==> src/rtl/demux_8_hs.sv <==
`default_nettype none
// ============================================================================
// Module   : demux_8_hs
// Purpose  : Registered 1-to-8 demultiplexer with valid/ready handshakes.
//            Each output lane has a one-entry buffer. A word goes to the
//            lane picked by in_sel, or to all eight lanes when in_bcast=1.
//            A broadcast is taken only when every lane can accept it.
// Revision : 1.0 - initial release
// ============================================================================
module demux_8_hs #(
  parameter int N  = 32,
  parameter int CW = 16
) (
  input  logic           clk,
  input  logic           reset,
  input  logic           in_valid,
  output logic           in_ready,
  input  logic [N-1:0]   in_data,
  input  logic [2:0]     in_sel,
  input  logic           in_bcast,
  output logic [7:0]     out_valid,
  input  logic [7:0]     out_ready,
  output logic [8*N-1:0] out_data,
  output logic [CW-1:0]  xfer_count
);

  localparam int c_LANES = 8;

  logic          r_full [c_LANES];
  logic [N-1:0]  r_data [c_LANES];
  logic [CW-1:0] r_xfer_count;

  logic [7:0]    w_lane_can;
  logic [7:0]    w_write;
  logic [7:0]    w_drain;
  logic          w_accept;

  // A lane can take a word if it is empty or its word leaves this cycle.
  // A broadcast needs every lane; a directed write needs only its own lane.
  // in_sel is 3 bits wide, so every value indexes a real lane.
  always_comb begin
    in_ready = w_lane_can[in_sel];
    if (in_bcast) begin
      in_ready = &w_lane_can;
    end
  end

  assign w_accept = in_valid & in_ready;

  genvar gi;
  generate
    for (gi = 0; gi < c_LANES; gi++) begin : g_lane
      assign w_lane_can[gi] = ~r_full[gi] | out_ready[gi];
      assign w_write[gi]    = w_accept & (in_bcast | (in_sel == 3'(gi)));
      assign w_drain[gi]    = r_full[gi] & out_ready[gi];

      // Lane buffer: a write wins over a drain, which gives bubble-free
      // pass-through when the consumer takes the old word in the same cycle.
      always_ff @(posedge clk) begin
        if (reset) begin
          r_full[gi] <= 1'b0;
          r_data[gi] <= '0;
        end else if (w_write[gi]) begin
          r_full[gi] <= 1'b1;
          r_data[gi] <= in_data;
        end else if (w_drain[gi]) begin
          r_full[gi] <= 1'b0;
        end
      end

      assign out_valid[gi]         = r_full[gi];
      assign out_data[gi*N +: N]   = r_data[gi];
    end
  endgenerate

  // Count accepted input transfers; a broadcast counts once. Wraps naturally.
  always_ff @(posedge clk) begin
    if (reset) begin
      r_xfer_count <= '0;
    end else if (w_accept) begin
      r_xfer_count <= r_xfer_count + 1'b1;
    end
  end

  assign xfer_count = r_xfer_count;

  // Lane write/drain vectors are kept whole for readability of waveforms.
  logic w_unused;
  assign w_unused = ^{w_write, w_drain};

endmodule
`default_nettype wire

==> config.mk <==
export PLATFORM = asap7
export DESIGN_NAME = demux_8_hs
export DESIGN_NICKNAME = d
export VERILOG_FILES = /design/src/rtl/demux_8_hs.sv
export SDC_FILE = /design/constraint.sdc
export NUM_CORES = 1
export LEC_CHECK = 0
export CAP_MARGIN = 20
export CORE_MARGIN = 0.75
export CORE_UTILIZATION = 45
export CORNER = TC
export DETAILED_ROUTE_END_ITERATION = 12
export DONT_BUFFER_PORTS = 1
export MAX_ROUTING_LAYER = M5
export SYNTH_ARGS = -nofsm -noshare
export SYNTH_HDL_FRONTEND = slang
export SYNTH_SLANG_ARGS = --single-unit
==> constraint.sdc <==
# times in ps, capacitances in fF
create_clock -name clk -period 376 [get_ports clk]
set_clock_uncertainty 15 [all_clocks]
set_input_delay 75.2 -clock clk [delete_from_list [all_inputs] [get_ports clk]]
set_output_delay 75.2 -clock clk [all_outputs]
set_load 10 [all_outputs]
Word level (Yosys, flattened, before mapping)
Memory sizes are Yosys's and may differ from the RTL's.
Cells that the tools add are included.
- input bits: 47
- RAM bits: 264
- output and inout port bits: 281
- memories kept: 2
- bits in latches: 0
- logic and storage cells: 164
- register bits: 16
- bits in read-only memories: 0
- div/mod/pow operators: 0
- reduce and logical (&&, ||, !) cells: 2
- multiply operators: 0
- mux-type cells: 85
- bitwise gates (word level): 65
- eq/ne operators: 7
- shifts and indexed selects: 0
- magnitude comparators: 1
- add/sub/neg operators: 1
- memories (name ; depth ; bits a word ; read ports ; clocked after memory_dff ; write ports ; RTL line ; text):
    r_data ; 8 ; 32 ; 8 ; 0 ; 8 ; 30 ; logic [N-1:0] r_data [c_LANES];
    r_full ; 8 ; 1 ; 8 ; 0 ; 8 ; 29 ; logic r_full [c_LANES];
- operators by type and width (cell ; count):
    2-to-1 mux 32 bit ; 8
    2-to-1 mux 1 bit ; 76
    OR 1 bit ; 40
    AND 1 bit ; 17
    adder 16 x 1 -> 16 bit, second input constant ; 1
    == test 3 bit, second input constant ; 4
    NOT 1 bit ; 8
    AND reduction 8 bit ; 1
    == test 3 x 2 -> 1 bit, second input constant ; 2
    less-than comparator 3 x 4 -> 1 bit, second input constant ; 1
    binary-select mux 1 bit (select 3 bit) ; 1
    == test 3 x 1 -> 1 bit, second input constant ; 1
    zero test 3 bit ; 1

Logic depth before layout (Yosys ltp)
Gate-level depths: netlist (run 1).
- word-level depth: 12
- gate-level depth with buffers: 10
- gate-level depth less buffers: 7

Worst setup path after synthesis (run 1)
No wires, ideal clock.
- path kind: input to output
- from: input port in_sel[1]
- to: output port in_ready
- path buffers: 2
- path slack: -3.1 ps
- data required time: 285.8 ps
- arrival time: 288.9 ps
- cell stages on the path: 7
- cell sequence: BUFx6f OR3x1 OA211x2 OR3x1 AOI21x1 INVx3 BUFx2
- word-level cells in the longest chain between the ends: 3
- RTL lines (element ; RTL line ; text):
    start, declared ; 19 ; input logic [2:0] in_sel,
    binary-select mux 1 bit (select 3 bit) ; 42 ; in_ready = w_lane_can[in_sel];
    2-to-1 mux 1 bit (not written as such) ; 42 ;
    2-to-1 mux 1 bit ; 43 ; if (in_bcast) begin
    end, declared ; 17 ; output logic in_ready,
Every way passes these cells. The select of a mux whose other input is x is not followed.

==> impl_metrics.py, run 1 <==
metrics = {
    "status": {
        "status": "finished with violations",
        "violations": "setup timing",
    },
    "pwr": {
        "p_leak_nw": 133,
        "power.total_mw": 2.02,
        "p_per_area_nw_per_um2": 12700,
        "vdd_drop_max_v": 0.00278,
    },
    "routing": {
        "drcViolationCount": 0,
        "ant_nets": 0,
        "viasPerCell": 8.56,
        "m3_length_um": 1680,
        "wirelength_m2_um": 1310,
        "routed_wl_um": 3810,
        "drtPass1Iterations": 4,
        "wire_per_inst_um": 3.05,
        "dr_wl_m4_um": 601,
        "num_vias": 10700,
        "drt-initial-drc-count": 392,
        "highest_layer": "M5",
    },
    "floorplanning": {
        "core_area_um2": 320,
        "dieArea_um2": 380,
        "io_pins": 328,
        "rows": 66,
        "die_h_um": 19.5,
        "initial_core_util_pct": 45.5,
        "die_x_um": 19.5,
    },
    "final_layout": {
        "synthToLayoutAreaGrowth_pct": 8.93,
        "utilization_pct": 49.5,
        "fin_nets": 1144,
        "antenna_cells": 0,
        "fillers": 1660,
        "drive_gt1_share_pct": 18.1,
    },
    "sta": {
        "setup_viol": 2,
        "period_share_pct": 106,
        "hold_viol": 0,
        "layout_min_cycle_time_ps": 398,
        "fmax_mhz": 2510,
        "rsz0062_at_grt": "yes",
        "drv_slew": 0,
        "relSlewSlack_pct": 63.9,
        "setup_ws_ps": -22.0,
        "worstMarginPinSlew_ps": 115,
    },
    "clock_tree": {
        "cts_tree": "built",
        "htreeDepth": 2,
        "clkLatencyLatePin_ps": 93,
        "clkSinkCount": 280,
        "clkSlewWorstSetupHoldPaths_ps": 15,
        "clock_path_buffers": 3,
        "cts_buffers": 34,
        "cts_root_buf": "BUFx4",
    },
    "yosys": {
        "yosys.area_share.simple_pct": 4.35,
        "synth_comb_area_leader": "compound AO/OA/AOI/OAI gates",
        "synth.top_cells.by_area": "DFFHQNx1, AO32x1, INVx1",
        "yosys.area.top_type": "DFFHQNx1",
        "yosys_warnings": 1,
        "synth_adder_area_share_pct": 0,
        "avgSynthCellArea_um2": 0.141,
        "synth_top_area_share_pct": 56.0,
        "syn_nets": 1084,
        "synth-seq-cells": 280,
        "synth-xor-area-share_pct": 0.110,
        "synth_area_um2": 146,
        "synthFlopType": "DFFHQNx1",
        "synth_compound_area_share_pct": 25.1,
        "syn-instance-count": 1037,
        "async_reset_ff_share_pct": 0,
        "ys_seq_area_share_pct": 56.0,
        "synth_cell_types": 31,
    },
    "global_route": {
        "grt.total_usage_pct": 15.1,
        "grt_max_degree": 41,
        "grt_overflow": 0,
        "grt_pass1_vias": 8971,
        "grt_pass1_wl_um": 5500,
    },
    "worst_setup_path": {
        "cp-end-kind": "primary output",
        "required_ps": 286,
        "worstSetupStartpointType": "flip-flop",
        "arrival_ps": 308,
        "worst-r2r-cell-count": 11,
        "path_class": "reg -> out",
        "crit_path_max_fanout": 8,
    },
    "placed_design": {
        "finalWeightedCongestion": 0.591,
        "port_buffers": 0,
        "dp_hpwl_um": 2550,
    },
    "worst_hold_path": {
        "min_path_cells": 2,
        "hold_path_class": "in -> reg",
    },
    "run": {
        "drv_cap": 0,
    },
}
## cell usage in the layout (no fill, tap or decap), drive strengths merged, types with 8 or more instances in the layout
cell	synthesis	routed
BUF	85	164
OR2	8	8
AO21	16	16
DFFHQN	280	280
NAND2	10	10
OR3	11	11
NOR2	15	15
OR4	8	8
OA21	9	9
INV	289	292
AO32	264	264
## state kept, by name (all words and copies together), names as in the netlist
signal / cells
r_data: 256
xfer_count: 16
r_full: 8
## report_power, final
part	switching, mW	internal [mW]
sequential	0.0135	0.956
combinational	0.291	0.0717
clock	0.307	0.381
## final timing paths
kind / from / to / slack, ps
max: r_full[0][0] / in_ready / -22
min: in_valid / r_full[1][0] / 6
max reg2reg: r_full[0][0] / r_data[1][125] / -7
min reg2reg: xfer_count[4] / xfer_count[4] / 49
## synth_stat cells (7+ instances only)
master / n
AO32x1: 264
BUFx2: 58
OA211x2: 7
BUFx6f: 24
OA21x2: 9
NAND2x1: 10
AO21x1: 16
OR2x2: 8
DFFHQNx1: 280
OR3x1: 11
OR4x1: 8
NOR2x1: 15
INVx1: 288
## logic make-up (layout without fill, tap and decap cells)
group / count (synthesis) / in the layout
buffers and inverters: 374 / 456
AO/OA/AOI/OAI: 314 / 314
flip-flops: 280 / 280
AND/OR/NAND/NOR: 68 / 68
XOR/XNOR: 1 / 1
## timing repair
action / 4_1_cts / 5_1_grt
resized for setup: 3 / 0
endpoints found under the setup margin: 1 / 1
hold endpoints to repair: 275 / 22
cloned: 1 / 0
pin swaps: 3 / 3
setup buffers: 4 / 3
hold buffers: 56 / 7
## worst max-delay path, stage by stage (launching register included)
cell	delay, ps
DFFHQNx1	60
OR3x1	32
OA211x2	36
OA31x2	27
AOI21x1	20
INVx3	13
BUFx12f	22
## layout make-up
class	count	area, µm²	area share (%)
flip-flops and latches	280	81.6	51.4
clock inverters	3	0.219	0.138
inverters	289	12.7	7.98
clock buffers	55	7.83	4.93
well taps	132	3.85	2.43
multi-input cells	383	43.1	27.1
repair buffers	109	9.45	5.95
## per-stage QoR
step	hold WS, ps	worst slack (ps)	std cells	TNS [ps]	area, µm²
3_3_place_gp	46.1	12.9	1122	0	145
5_1_grt	0.00938	-32.2	1251	-121	159
4_1_cts	0.132	-24.9	1241	-24.9	158
6_report	5.69	-22.0	1251	-29.4	159
3_5_place_dp	46.7	10.8	1122	0	145
2_1_floorplan	43.9	2.19	1037	0	146
## metal layers
layer | vias up | global-route usage [%]
M7 | - | -
M6 | 0 | -
M5 | 0 | 3.58
M4 | 233 | 6.50
M3 | 886 | 21.5
M2 | 5805 | 25.5
M1 | 3780 | -
(Power assumes the default switching activity.)
==> inputs of run 2 (changes only) <==
- CTS_BUF_LIST: not set -> BUFx2_ASAP7_75t_R
==> run 2 against run 1 <==
Effect of this change: the flow still finishes with violations (setup timing); setup slack lost 12 ps; highest routed layer unchanged; global-route usage rose by 0.35 points; design area up 3.2%; clock power fell by 28%; critical path type unchanged; largest cell class unchanged; via count increased by 6.1%.
==> impl_metrics.py, run 2 (synthesis results as in run 1) <==
metrics = {
    "routing": {
        "routed_wl_um": 3990,
        "viasPerCell": 8.37,
        "drt-initial-drc-count": 354,
        "wire_per_inst_um": 2.94,
        "ant_nets": 0,
        "drcViolationCount": 0,
        "num_vias": 11400,
        "drtPass1Iterations": 4,
    },
    "global_route": {
        "grt_pass1_vias": 9545,
        "grt_max_degree": 41,
        "grt_pass1_wl_um": 5630,
        "grt.total_usage_pct": 15.4,
        "grt_overflow": 0,
    },
    "final_layout": {
        "multi_input_area_um2": 43.2,
        "fin_area_um2": 164,
        "top_register": "r_data",
        "antenna_cells": 0,
        "fin_nets": 1246,
        "fillers": 1697,
        "drive_gt1_share_pct": 25.2,
        "largest_register_ffs": 256,
        "utilization_pct": 51.1,
        "final_cell_mix": "INVx1, DFFHQNx1, AO32x1, BUFx2, BUFx3",
        "regArea_um2": 81.6,
        "mostFrequentLayoutCell": "INVx1",
        "synthToLayoutAreaGrowth_pct": 12.4,
    },
    "clock_tree": {
        "clkSlewWorstSetupHoldPaths_ps": 26,
        "cts_root_buf": "BUFx2",
        "clock_path_buffers": 3,
        "clkSinkCount": 280,
        "clkLatencyLatePin_ps": 105,
        "cts_buffers": 48,
        "htreeDepth": 2,
        "cts_tree": "built",
    },
    "floorplanning": {
        "core_area_um2": 320,
        "die_x_um": 19.5,
        "die_h_um": 19.5,
        "dieArea_um2": 380,
        "io_pins": 328,
        "initial_core_util_pct": 45.5,
        "rows": 66,
    },
    "pwr": {
        "p_leak_nw": 138,
        "p_per_area_nw_per_um2": 11300,
        "pwr-share-comb_pct": 20.9,
        "clockPowerShare_pct": 26.9,
        "p_int_mw": 1.22,
        "switching_power_mw": 0.623,
        "vdd_drop_max_v": 0.00270,
        "pwr-share-seq_pct": 52.1,
        "power.total_mw": 1.84,
        "p_sw_share_pct": 33.8,
    },
    "worst_setup_path": {
        "slowest_delay_ps": 63,
        "worstSetupStartpointType": "flip-flop",
        "cp_cell_sequence": "OR3x1 > OA211x2 > OA31x2 > AOI21x1 > INVx3 > BUFx12f",
        "cp_slowest_cell": "DFFHQNx1",
        "arrival_ps": 319,
        "cp-end-kind": "primary output",
        "crit_path_max_fanout": 8,
        "required_ps": 286,
        "path_class": "reg -> out",
    },
    "sta": {
        "setup_ws_ps": -33.6,
        "worstMarginPinSlew_ps": 116,
        "layout_min_cycle_time_ps": 410,
        "period_share_pct": 109,
        "rsz0062_at_grt": "yes",
        "setup_viol": 1,
        "hold_ws_ps": 11.3,
        "relSlewSlack_pct": 63.8,
        "drv_slew": 0,
        "fmax_mhz": 2440,
        "hold_viol": 0,
    },
    "placed_design": {
        "dp_hpwl_um": 2550,
        "finalWeightedCongestion": 0.591,
        "postPlaceCellArea_um2": 145,
        "port_buffers": 0,
    },
    "status": {
        "violations": "setup timing",
        "status": "finished with violations",
    },
    "worst_hold_path": {
        "hold_path_class": "in -> reg",
    },
    "run": {
        "drv_cap": 0,
    },
}
## run 2: cell types whose count changed in the layout (fill, tap and decap cells not counted)
cell,delta
BUFx2,+140
BUFx8,-30
BUFx4f,-8
INVx2,+6
BUFx12f,+4
BUFx3,-4
BUFx4,-4
INVx3,-3
BUFx6f,+2
AND2x6,+1
INVx4,+1
INVx5,+1
## run 2: area by class of cell
class	instances	share of cell area, %
Clock buffer	68	3.03
Timing Repair Buffer	196	10.3
Inverter	289	7.73
Multi-Input combinational cell	384	26.4
Sequential cell	280	49.8
Tap cell	132	2.35
Clock inverter	8	0.329
## run 2: critical path, delay by kind of cell, from the launching register on
| family | cells | cell delay (ps) |
|---|---|---|
| AO/OA/AOI/OAI | 3 | 83 |
| buffers and inverters | 2 | 35 |
| flip-flops | 1 | 63 |
| AND/OR/NAND/NOR | 1 | 32 |
## run 2: power by group through the flow
stage / logic, mW / clock network (mW) / registers, mW
4_1_cts: 0.373 / 0.500 / 0.961
2_1_floorplan: 0.313 / 0 / 0.998
3_3_place_gp: 0.330 / 0 / 0.998
3_5_place_dp: 0.332 / 0 / 0.999
5_1_grt: 0.397 / 0.532 / 0.962
6_report: 0.386 / 0.497 / 0.960
## run 2: per-layer routing
layer  GRT usage (%)  routed length, µm
M2              25.7               1340
M3              22.2               1810
M4              6.55                616
M5              3.95                219
M6                 -                  0
M7                 -                  0
## run 2: stage by stage
stage / TNS (ps) / cells / setup slack (ps)
detailed placement: 0 / 1122 / 10.8
global placement: 0 / 1122 / 12.9
global route: -66.8 / 1357 / -51.8
CTS: -39.0 / 1328 / -39.0
floorplan: 0 / 1037 / 2.19
finish: -33.6 / 1357 / -33.6
## run 2: worst paths after layout
check | slack [ps] | depth (start not counted) | endpoint | start
min reg2reg | 48 | 1 | xfer_count[4] | xfer_count[4]
min | 11 | 3 | r_data[0][100] | in_data[4]
max reg2reg | 2 | 11 | r_data[0][23] | r_full[0][0]
max | -34 | 6 | in_ready | r_full[0][0]
## run 2: timing repair
action,CTS,global route
resized for setup,3,18
gates cloned,1,4
setup endpoints to repair,1,25
pin swaps,3,4
hold buffers,125,17
endpoints found under the hold margin,276,73
setup buffers,4,11
==> inputs of run 3 (changes only) <==
- clock period: 376 -> 350 ps (I/O delays scaled with it)
==> run 3 against run 2 <==
Effect of this change: the run still ends with setup timing unresolved; non-clock buffer count up 57; combinational power rose by 21%; first-iteration DRC count did not move.
==> impl_metrics.py, run 3 (synthesis results as in run 1) <==
metrics = {
    "status": {
        "status": "finished with violations",
        "violations": "setup timing",
    },
    "global_route": {
        "grt_pass1_vias": 9213,
        "grt_pass1_wl_um": 5550,
        "grt_max_degree": 40,
        "grt.total_usage_pct": 15.2,
        "grt_overflow": 0,
    },
    "routing": {
        "routed_wl_um": 4270,
        "ant_nets": 0,
        "wire_per_inst_um": 3.05,
        "drtPass1Iterations": 4,
        "drt-initial-drc-count": 354,
        "num_vias": 11500,
        "viasPerCell": 8.21,
        "drcViolationCount": 0,
    },
    "worst_setup_path": {
        "worst-r2r-cell-count": 12,
        "path_class": "reg -> out",
        "cp_slowest_cell": "DFFHQNx1",
        "cp_cell_sequence": "OR3x1 > OA211x2 > OA31x2 > AOI21x1 > INVx3 > BUFx12f",
        "crit_path_max_fanout": 8,
        "critPathLaunch": "r_full[0][0]",
        "required_ps": 265,
        "crit_end": "in_ready",
        "arrival_ps": 318,
        "r2r-end": "r_data[1][110]",
        "rrSetupSlack_ps": -31,
        "slowest_delay_ps": 63,
        "cp-end-kind": "primary output",
        "worstSetupStartpointType": "flip-flop",
        "r2r-start": "r_full[0][0]",
    },
    "clock_tree": {
        "clkSinkCount": 280,
        "cts_buffers": 47,
        "cts_root_buf": "BUFx2",
        "htreeDepth": 2,
        "clock_path_buffers": 3,
        "clkSlewWorstSetupHoldPaths_ps": 26,
        "cts_tree": "built",
        "clkLatencyLatePin_ps": 100,
    },
    "final_layout": {
        "top_register": "r_data",
        "largest_register_ffs": 256,
        "antenna_cells": 0,
        "synthToLayoutAreaGrowth_pct": 18.6,
        "final_cell_mix": "INVx1, DFFHQNx1, AO32x1, BUFx2, BUFx6f",
        "mostFrequentLayoutCell": "INVx1",
        "utilization_pct": 53.9,
        "fin_nets": 1302,
        "drive_gt1_share_pct": 27.8,
        "fillers": 1679,
        "fin_area_um2": 173,
    },
    "placed_design": {
        "place_ws_ps": 3.74,
        "finalWeightedCongestion": 0.596,
        "postPlaceCellArea_um2": 146,
        "port_buffers": 0,
        "dp_hpwl_um": 2540,
    },
    "sta": {
        "rsz0062_at_grt": "yes",
        "drv_slew": 0,
        "tns_ps": -3544,
        "fmax_mhz": 2480,
        "layout_min_cycle_time_ps": 403,
        "setup_ws_ps": -52.9,
        "hold_viol": 0,
        "period_share_pct": 115,
        "setup_viol": 236,
        "relSlewSlack_pct": 63.5,
        "worstMarginPinSlew_ps": 117,
    },
    "pwr": {
        "p_leak_nw": 156,
        "vdd_drop_max_v": 0.00272,
        "pwr-share-comb_pct": 23.6,
        "p_int_mw": 1.32,
        "switching_power_mw": 0.664,
        "pwr-share-seq_pct": 52.1,
        "clockPowerShare_pct": 24.4,
        "p_per_area_nw_per_um2": 11500,
        "p_sw_share_pct": 33.5,
    },
    "floorplanning": {
        "rows": 66,
        "die_x_um": 19.5,
        "initial_core_util_pct": 45.5,
        "core_area_um2": 320,
        "die_h_um": 19.5,
        "dieArea_um2": 380,
        "io_pins": 328,
    },
    "worst_hold_path": {
        "hold_path_class": "in -> reg",
    },
    "run": {
        "drv_cap": 0,
    },
}
run 3: cell count changes in the layout (fill, tap and decap cells not counted), sizes merged:
cell  delta
INV      -4
BUF     +47
run 3: metrics by stage:
step / power [mW] / cells / hold WS, ps
4_1_cts: 1.92 / 1293 / 0.457
3_3_place_gp: 1.43 / 1130 / 46.5
5_1_grt: 2.03 / 1400 / 0.00946
2_1_floorplan: 1.42 / 1037 / 43.9
3_5_place_dp: 1.43 / 1130 / 47.2
6_report: 1.98 / 1400 / 11.3
run 3: layout make-up:
cell class / count / area [µm²] / area share [%]
Multi-Input combinational cell: 384 / 43.2 / 25.0
Timing Repair Buffer: 253 / 27.0 / 15.6
Tap cell: 132 / 3.85 / 2.23
Clock inverter: 4 / 0.248 / 0.143
Inverter: 289 / 12.7 / 7.33
Sequential cell: 280 / 81.6 / 47.2
Clock buffer: 58 / 4.23 / 2.45
run 3: worst min path at each step:
| stage | from | end | slack [ps] | depth (start not counted) |
|---|---|---|---|---|
| CTS | in_data[31] | r_data[0][31] | 0.5 | 3 |
| global placement | xfer_count[4] | xfer_count[4] | 47 | 1 |
| finish | out_ready[0] | r_full[0][0] | 11 | 5 |
| floorplan | xfer_count[4] | xfer_count[4] | 44 | 1 |
| detailed placement | xfer_count[4] | xfer_count[4] | 47 | 1 |
| global route | out_ready[0] | r_full[0][0] | 0.009 | 5 |
run 3: power by group through the flow:
| stage | clock network [mW] | registers (mW) | logic [mW] |
|---|---|---|---|
| after floorplan | 0 | 1.07 | 0.351 |
| after global placement | 0 | 1.07 | 0.361 |
| after detailed placement | 0 | 1.07 | 0.362 |
| after CTS | 0.485 | 1.03 | 0.401 |
| after global routing | 0.517 | 1.03 | 0.479 |
| final | 0.483 | 1.03 | 0.467 |
run 3: repair_timing:
| item | 4_1_cts | 5_1_grt |
|---|---|---|
| setup buffers | 3 | 35 |
| pin swaps | 2 | 8 |
| resized for setup | 7 | 97 |
| cloned | 1 | 40 |
| endpoints found under the hold margin | 277 | 147 |
| hold buffers | 97 | 32 |
| setup endpoints to repair | 1 | 251 |
run 3: metal layers:
| layer | part of all wire (%) | global-route usage, % | routed length [µm] |
|---|---|---|---|
| M7 | 0 | - | 0 |
| M6 | 0 | - | 0 |
| M5 | 5.4 | 3.82 | 230 |
| M4 | 15 | 6.31 | 661 |
| M3 | 45 | 21.8 | 1920 |
| M2 | 34 | 25.5 | 1460 |
run 3: worst max-delay path, delay by kind of cell, from the launching register on:
family	cells	cell delay, ps
AO/OA/AOI/OAI	3	83
flip-flops	1	63
buffers and inverters	2	35
AND/OR/NAND/NOR	1	33
